## src/rtl/ttc_chanb_broadcast_tx_if.sv

```systemverilog
// Broadcast command channel toward the TTC encoder: byte plus valid/ready handshake.
interface ttc_chanb_broadcast_tx_if;
    logic [7:0] brcst_data;
    logic       brcst_valid;
    logic       brcst_ready;

    modport master (output brcst_data, output brcst_valid, input brcst_ready);
    modport slave  (input brcst_data, input brcst_valid, output brcst_ready);
endinterface

```

## src/rtl/ttc_chanb_broadcast_tx.sv

```systemverilog
// TTC Channel B broadcast transmitter: latched requests -> prioritised command bytes, 2-cycle request latency.
// Command held valid until encoder ready; MIN_GAP idle cycles are enforced after each accepted command.
module ttc_chanb_broadcast_tx #(
    parameter int MIN_GAP   = 44,
    parameter int CNT_WIDTH = 16
) (
    input  logic                       clk,
    input  logic                       reset,
    input  logic                       tx_enable_i,
    input  logic                       req_fill_type_i,
    input  logic [1:0]                 fill_type_i,
    input  logic                       req_ts_reset_i,
    input  logic                       req_evt_reset_i,
    ttc_chanb_broadcast_tx_if.master   tx_bus,
    output logic                       busy_o,
    output logic [2:0]                 pending_o,
    output logic [CNT_WIDTH-1:0]       sent_count_o,
    output logic [CNT_WIDTH-1:0]       coalesced_count_o,
    output logic [CNT_WIDTH-1:0]       rejected_count_o
);
    localparam int GW = (MIN_GAP > 1) ? $clog2(MIN_GAP) : 1;

    typedef enum logic [1:0] {IDLE, SEND, GAP} state_t;

    state_t               state_q, state_d;
    logic [GW-1:0]        gap_q, gap_d;
    logic [7:0]           data_q, data_d;
    logic [2:0]           pend_q, pend_d;
    logic [2:0]           set_c, clr_c;
    logic [1:0]           ft_q, ft_d;
    logic [1:0]           n_coal;
    logic                 fill_ok;
    logic [CNT_WIDTH-1:0] sent_q, sent_d;
    logic [CNT_WIDTH-1:0] coal_q, coal_d;
    logic [CNT_WIDTH-1:0] rej_q, rej_d;
    logic [CNT_WIDTH:0]   coal_sum;

    assign fill_ok = req_fill_type_i && (fill_type_i != 2'b00);

    always_comb begin
        state_d = state_q;
        gap_d   = gap_q;
        data_d  = data_q;
        sent_d  = sent_q;
        clr_c   = 3'b000;
        set_c   = {req_evt_reset_i, req_ts_reset_i, fill_ok};
        n_coal  = {1'b0, set_c[0] & pend_q[0]} + {1'b0, set_c[1] & pend_q[1]}
                + {1'b0, set_c[2] & pend_q[2]};

        case (state_q)
            IDLE: begin
                if (tx_enable_i && (|pend_q)) begin
                    state_d = SEND;
                    // a pending event-count reset rides along in bit 0 of whatever is loaded
                    if (pend_q[1]) begin
                        data_d = {7'b0010100, pend_q[2]};
                        clr_c  = 3'b110;
                    end else if (pend_q[0]) begin
                        data_d = {1'b1, ft_q, 3'b000, 1'b0, pend_q[2]};
                        clr_c  = 3'b101;
                    end else begin
                        data_d = 8'h01;
                        clr_c  = 3'b100;
                    end
                end
            end
            SEND: begin
                if (tx_bus.brcst_ready) begin
                    sent_d = sent_q + 1'b1;
                    if (MIN_GAP > 0) begin
                        state_d = GAP;
                        gap_d   = '0;
                    end else begin
                        state_d = IDLE;
                    end
                end
            end
            GAP: begin
                if (gap_q == GW'(MIN_GAP - 1)) state_d = IDLE;
                else                           gap_d   = gap_q + 1'b1;
            end
            default: state_d = IDLE;
        endcase

        // a set in the same cycle as the load-clear survives, giving a follow-up command
        pend_d   = (pend_q & ~clr_c) | set_c;
        ft_d     = fill_ok ? fill_type_i : ft_q;
        coal_sum = {1'b0, coal_q} + {{(CNT_WIDTH-1){1'b0}}, n_coal};
        coal_d   = coal_sum[CNT_WIDTH] ? '1 : coal_sum[CNT_WIDTH-1:0];
        rej_d    = rej_q;
        if (req_fill_type_i && (fill_type_i == 2'b00) && (rej_q != '1))
            rej_d = rej_q + 1'b1;
    end

    always_ff @(posedge clk) begin
        if (reset) begin
            state_q <= IDLE;
            gap_q   <= '0;
            data_q  <= 8'h00;
            pend_q  <= 3'b000;
            ft_q    <= 2'b01;
            sent_q  <= '0;
            coal_q  <= '0;
            rej_q   <= '0;
        end else begin
            state_q <= state_d;
            gap_q   <= gap_d;
            data_q  <= data_d;
            pend_q  <= pend_d;
            ft_q    <= ft_d;
            sent_q  <= sent_d;
            coal_q  <= coal_d;
            rej_q   <= rej_d;
        end
    end

    assign tx_bus.brcst_data  = data_q;
    assign tx_bus.brcst_valid = (state_q == SEND);
    assign busy_o             = (state_q != IDLE);
    assign pending_o          = pend_q;
    assign sent_count_o       = sent_q;
    assign coalesced_count_o  = coal_q;
    assign rejected_count_o   = rej_q;
endmodule
```

## src/flat_wrapper.sv

```systemverilog
// flat-port wrapper written by rule: the top's interface ports become plain ports
module ttc_chanb_broadcast_tx_flat 
#(
    parameter int MIN_GAP   = 44,
    parameter int CNT_WIDTH = 16
)
  (clk, reset, tx_enable_i, req_fill_type_i, fill_type_i, req_ts_reset_i, req_evt_reset_i, busy_o, pending_o, sent_count_o, coalesced_count_o, rejected_count_o, tx_bus_brcst_data, tx_bus_brcst_valid, tx_bus_brcst_ready);
  ttc_chanb_broadcast_tx_if tx_bus_i ();
  input  logic clk;
  input  logic reset;
  input  logic tx_enable_i;
  input  logic req_fill_type_i;
  input  logic [1:0] fill_type_i;
  input  logic req_ts_reset_i;
  input  logic req_evt_reset_i;
  output logic busy_o;
  output logic [2:0] pending_o;
  output logic [CNT_WIDTH-1:0] sent_count_o;
  output logic [CNT_WIDTH-1:0] coalesced_count_o;
  output logic [CNT_WIDTH-1:0] rejected_count_o;
  output wire logic [$bits(tx_bus_i.brcst_data)-1:0] tx_bus_brcst_data;
  output wire logic [$bits(tx_bus_i.brcst_valid)-1:0] tx_bus_brcst_valid;
  input wire logic [$bits(tx_bus_i.brcst_ready)-1:0] tx_bus_brcst_ready;
  assign tx_bus_brcst_data = tx_bus_i.brcst_data;
  assign tx_bus_brcst_valid = tx_bus_i.brcst_valid;
  assign tx_bus_i.brcst_ready = tx_bus_brcst_ready;
  ttc_chanb_broadcast_tx #(.MIN_GAP(MIN_GAP), .CNT_WIDTH(CNT_WIDTH)) u_core (.clk(clk), .reset(reset), .tx_enable_i(tx_enable_i), .req_fill_type_i(req_fill_type_i), .fill_type_i(fill_type_i), .req_ts_reset_i(req_ts_reset_i), .req_evt_reset_i(req_evt_reset_i), .tx_bus(tx_bus_i), .busy_o(busy_o), .pending_o(pending_o), .sent_count_o(sent_count_o), .coalesced_count_o(coalesced_count_o), .rejected_count_o(rejected_count_o));
endmodule
```

## config.mk

```make
export PLATFORM = asap7
export DESIGN_NAME = ttc_chanb_broadcast_tx_flat
export DESIGN_NICKNAME = d
export VERILOG_FILES = /design/src/rtl/ttc_chanb_broadcast_tx_if.sv /design/src/rtl/ttc_chanb_broadcast_tx.sv /design/src/flat_wrapper.sv
export SDC_FILE = /design/constraint.sdc
export NUM_CORES = 1
export LEC_CHECK = 0
export BUFFER_PORTS_ARGS = -buffer_cell BUFx3_ASAP7_75t_R
export CAP_MARGIN = 5
export CORE_MARGIN = 0.75
export CORE_UTILIZATION = 28
export CORNER = WC
export DETAILED_ROUTE_END_ITERATION = 7
export PLACE_DENSITY = 0.54
export SLEW_MARGIN = 5
export SYNTH_ARGS = -nofsm -noshare
export SYNTH_HDL_FRONTEND = slang
export SYNTH_SLANG_ARGS = --single-unit
```

## constraint.sdc

```tcl
# times in ps, capacitances in fF
create_clock -name clk -period 2110 [get_ports clk]
set_clock_uncertainty 5 [all_clocks]
set_input_delay 211 -clock clk [delete_from_list [all_inputs] [get_ports clk]]
set_output_delay 211 -clock clk [all_outputs]
set_load 1 [all_outputs]
```

=== Word level (Yosys, flattened, before mapping) ===
Cells that the tools add are included.

* Equality and inequality tests: 8
* Add/sub/neg operators: 6
* Bitwise operators: 6
* Mux-type cells: 14
* Reduce and logical (&&, ||, !) cells: 14

{| class="wikitable"
|+ Operator list
! operator !! count
|-
| $add A16 B1 Y16 const B || 2
|-
| $add A16 B2 Y17 || 1
|-
| $mux W16 || 1
|-
| $mux W8 || 2
|-
| $ne A16 B16 Y1 const B || 1
|-
| $mux W6 || 2
|-
| $pmux W6 S2 || 1
|-
| $mux W3 || 3
|-
| $add A6 B1 Y6 const B || 1
|-
| $eq A6 B6 Y1 const B || 1
|-
| $mux W2 || 3
|-
| $ne A2 B1 Y1 const B || 3
|-
| $pmux W2 S3 || 1
|-
| $reduce_and A3 Y1 || 2
|-
| $reduce_bool A2 Y1 || 3
|-
| $logic_and A1 B1 Y1 || 4
|-
| $logic_not A2 Y1 || 2
|-
| $reduce_and A2 Y1 || 2
|-
| $and A1 B1 Y1 || 3
|-
| $and A3 B3 Y3 || 1
|-
| $not A3 Y3 || 1
|-
| $or A3 B3 Y3 || 1
|-
| $reduce_or A3 Y1 || 1
|-
| $add A1 B1 Y2 || 1
|-
| 5 further kinds || 5
|}

* Register bits: 69
* Output and inout bits: 61
* Logic and storage cells: 56
* Bits of input ports: 9

=== Depth between registers and ports, before layout ===
* Depth in word-level cells: 7
* Depth in mapped cells: 14
* Depth with buffers taken out: 11

=== Least setup slack after synthesis ===
No wires, ideal clock.

* Path type: input to register
* Start: in req_evt_reset_i
* End: reg u_core.coal_q[13] (netlist: u_core.coalesced_count_o[13])
* Data arrival time: 804.2 ps
* Path buffers: 3
* Slack: 1270.9 ps
* Stages: 13
* Library setup time: 29.9 ps
* Path through: NAND2x1 -> FAx1 -> INVx1 -> OR3x1 -> BUFx2 -> FAx1 -> INVx1 -> OR5x2 -> OR4x1 -> OR3x1 -> BUFx6f -> BUFx12f -> AOI21x1

* Cells in the longest elaborated chain, start to end: 4

{| class="wikitable"
|+ RTL lines
! element !! line !! source
|-
| start: declaration || flat_wrapper.sv:15 || <nowiki>input logic req_evt_reset_i;</nowiki>
|-
| $and A1 B1 Y1 || ttc_chanb_broadcast_tx.sv:48 || <nowiki>+ {1'b0, set_c[2] & pend_q[2]};</nowiki>
|-
| $add A2 B1 Y2 || ttc_chanb_broadcast_tx.sv:48 ||
|-
| $add A16 B2 Y17 || ttc_chanb_broadcast_tx.sv:88 || <nowiki>coal_sum = {1'b0, coal_q} + {{(CNT_WIDTH-1){1'b0}}, n_coal};</nowiki>
|-
| $mux W16 || ttc_chanb_broadcast_tx.sv:89 || <nowiki>coal_d = coal_sum[CNT_WIDTH] ? '1 : coal_sum[CNT_WIDTH-1:0];</nowiki>
|-
| end signal: assignment || ttc_chanb_broadcast_tx.sv:112 || <nowiki>coal_q <= coal_d;</nowiki>
|-
| end: declaration || ttc_chanb_broadcast_tx.sv:34 || <nowiki>logic [CNT_WIDTH-1:0] coal_q, coal_d;</nowiki>
|}

Every way passes these cells.
A chain may end at the register's enable or synchronous reset.

=== Worst setup path after layout ===
* Start: reg u_core.pend_q[1] (netlist: u_core.pending_o[1])
* End: reg u_core.coal_q[13] (netlist: u_core.coalesced_count_o[13])

* Cells in the longest elaborated chain, start to end: 5

{| class="wikitable"
|+ RTL lines
! element !! line !! source
|-
| start: declaration || ttc_chanb_broadcast_tx.sv:28 || <nowiki>logic [2:0] pend_q, pend_d;</nowiki>
|-
| start signal: assignment || ttc_chanb_broadcast_tx.sv:109 || <nowiki>pend_q <= pend_d;</nowiki>
|-
| $and A1 B1 Y1 || ttc_chanb_broadcast_tx.sv:47 || <nowiki>n_coal = {1'b0, set_c[0] & pend_q[0]} + {1'b0, set_c[1] & pend_q[1]}</nowiki>
|-
| $add A1 B1 Y2 || ttc_chanb_broadcast_tx.sv:47 ||
|-
| $add A2 B1 Y2 || ttc_chanb_broadcast_tx.sv:48 ||
|-
| $add A16 B2 Y17 || ttc_chanb_broadcast_tx.sv:88 ||
|-
| $mux W16 || ttc_chanb_broadcast_tx.sv:89 ||
|}

Every way passes these cells.

==> results.tsv <==
metric	value	unit
grt_max_degree	32	
crit_type	reg2reg	
grt_usage	0.0549	
cts_sinks	66	
fin_crit	835	ps
routed_wl	934	um
gp_congestion	0.531	
area_growth	16.3	%
slowest_stage	OR3x1	
cpPeakStageDelay	130	ps
start_kind	flip-flop	
antenna_cells	0	
regArea	19.2	um^2
yosysTopAreaCellShare	0.393	
p_leak	799	nW
finalNetCount	461	
multi_input_area	24.6	um^2
dieArea	217	um^2
worst_r2r_startpoint	u_core.pending_o[1]	
h-tree-depth	3	
reg2regPathDepth	11	
grt-ovfl-total	0	
post-route-drc-count	0	
cts_setup_buffers	0	
yosysSeqAreaShare	0.393	
tightest_slew	245	ps
n_fill_cell	833	
min_to	u_core.coalesced_count_o[14]	
ant_nets	0	
post_cts_resized	0	
cts_buffer_depth	2	
layout-drive-gt1-share	0.325	
start_util	0.287	
end_kind	flip-flop	
grt_pass1_vias	3213	
port_buffers	66	
critPathTopFamily	simple AND/OR/NAND/NOR gates	
cap_violations	0	
cp_cell_sequence	INVx1 > NAND2x1 > FAx1 > INVx1 > OR3x1 > FAx1 > INVx1 > OR5x2 > OR4x1 > OR3x1 > AOI21x1	
clk_latency	90	ps
synth_top_cell_by_area	DFFHQNx1	
critPathMaxFanout	14	
cts_root_buffer	BUFx4	
regToRegSetupSlack	1275	ps
syn-mean-instance-area	0.124	um^2
finalSetupViolCount	0	
grt_pass1_wl	1500	um
fin_util	0.334	
crit_start	u_core.pending_o[1]	
netlist_area	49.0	um^2
syn_inst	395	
synth_area_leaders	DFFHQNx1 39%, INVx1 6.3%, AOI21x1 5.2%, XNOR2x2 4.6%, OR3x1 4.5%	
status	finished clean	
post-route-period-util	0.396	
hold_viol	0	
ys_ff_latch	66	
hold_buffers	0	
worst_path_most_repeated_cell	INVx1	
min_path_cells	1	
synth-warning-count	1	
clk_pin_slew_worst_paths	30	ps
async_reset_ff_frac	0	
vdd_drop_max	0.196	mV
tritoncts	done	
p_per_area	956	nW/um^2
drt_iter0_markers	37	
wl_per_cell	1.70	um
dp_hpwl	696	um
cp.buffers_inverters	3	
numCtsBuffers	9	
ys.flop_type	DFFHQNx1	
die_height	14.7	um
num_vias	3389	
hold_path_startpoint	u_core.coalesced_count_o[15]	
rr_endpoint	u_core.coalesced_count_o[13]	
critical_path_arrival	894	ps
maxSlewHeadroom	0.234	
ioPinCount	70	
first_pass_iters	3	
coreArea	171	um^2
avgViaCountPerCell	6.17	
ys_types	31	
max_freq	1.20	GHz
die_w	14.7	um
required	2169	ps
slew_viol_final	0	
std_cell_rows	48	
finalSetupTns	0	ps
hp-class	reg2reg	
rsz0062_at_grt	no	
## cell type report
| type | instances | share of cell area |
|---|---|---|
| inverter | 71 | 0.0545 |
| tap | 96 | 0.0491 |
| clock buffer | 14 | 0.0233 |
| timing repair buffer | 67 | 0.103 |
| multi-input combinational | 232 | 0.431 |
| sequential | 66 | 0.338 |
| tie | 3 | 0.00230 |
## metal layers
layer	vias up	routed length [um]	track usage
M6	0	0	0
M1	1392	-	-
M2	1819	393	0.122
M7	-	0	0
M5	0	43	0.0233
M4	48	75	0.0275
M3	130	422	0.0985
## worst max-delay path by stage
stage / endpoint / slack [ps] / cells past startpoint
2_1_floorplan: u_core.coalesced_count_o[13] / 1271 / 13
3_3_place_gp: u_core.coalesced_count_o[13] / 1198 / 11
3_5_place_dp: u_core.coalesced_count_o[13] / 1186 / 11
4_1_cts: u_core.coalesced_count_o[13] / 1264 / 11
5_1_grt: u_core.coalesced_count_o[7] / 1227 / 11
6_report: u_core.coalesced_count_o[13] / 1275 / 11
## worst register-to-register path: stages (launching register included)
cell,delay [ps]
DFFHQNx1,106
INVx1,44
NAND2x1,35
FAx1,70
INVx1,31
OR3x1,67
FAx1,64
INVx1,43
OR5x2,100
OR4x1,77
OR3x1,130
AOI21x1,37
## logic make-up after synthesis
| family | Yosys count | synth area share |
|---|---|---|
| fa+ha+maj | 2 | 0.00833 |
| compound gates | 85 | 0.196 |
| buf+inv | 96 | 0.106 |
| xor+xnor | 15 | 0.0491 |
| simple gates | 130 | 0.247 |
| flops | 66 | 0.393 |
| other cells | 1 | 0.000892 |
## synth_stat cells (15+ instances only)
| master | instances |
|---|---|
| AND3x1 | 22 |
| AOI21x1 | 22 |
| BUFx2 | 23 |
| DFFHQNx1 | 66 |
| INVx1 | 71 |
| NAND2x1 | 17 |
| NOR2x1 | 16 |
| OA21x2 | 15 |
| OAI21x1 | 17 |
| OR3x1 | 25 |
| OR4x1 | 17 |
## state kept, by name, indices dropped and copies added, names as in the netlist
name	flops
u_core.coalesced_count_o	16
u_core.ft_q	2
u_core.gap_q	6
u_core.pending_o	3
u_core.rejected_count_o	16
u_core.sent_count_o	16
u_core.state_q	2
u_core.tx_bus.brcst_data	5
## metrics by stage
step                hold WS [ps]  cells  instance area, um^2  setup WS, ps  power (W)
floorplan                   75.0    397                 49.1          1271  0.0000364
finish                      80.1    549                 57.0          1275  0.0000545
CTS                         80.4    549                 57.0          1264  0.0000552
global placement            80.4    535                 55.7          1198  0.0000380
detailed placement          79.9    535                 55.7          1186  0.0000381
global route                84.9    549                 57.0          1227  0.0000565
## placed cells by master, fill, tap and decap left out
cell type  synthesis  layout
INVx1             71      71
BUFx3              0      66
DFFHQNx1          66      66
OR3x1             25      25
AOI21x1           22      22
AND3x1            22      22
NAND2x1           17      17
OAI21x1           17      17
OR4x1             17      17
NOR2x1            16      16
OA21x2            15      15
AO21x1            14      14
XNOR2x2           14      14
OR2x2             13      13
AND2x2            11      11
OA211x2            9       9
BUFx4              0       9
NOR3x1             5       5
BUFx2             23       5
AOI211x1           4       4
TIELOx1            1       3
FAx1               2       2
OR5x2              1       1
OR4x2              1       1
XOR2x2             1       1
AO22x1             1       1
AND5x1             1       1
OA22x2             1       1
OR5x1              1       1
AO221x1            1       1
OAI22x1            1       1
BUFx4f             0       1
## where the power goes
part / internal [W] / leakage [nW] / switching, W / total (W)
logic: 0.00000252 / 609 / 0.00000291 / 0.00000604
registers: 0.0000300 / 169 / 0.000000684 / 0.0000308
clock network: 0.00000809 / 20.5 / 0.00000953 / 0.0000176
total: 0.0000406 / 799 / 0.0000131 / 0.0000545
Power figures use the tool's default switching activity.
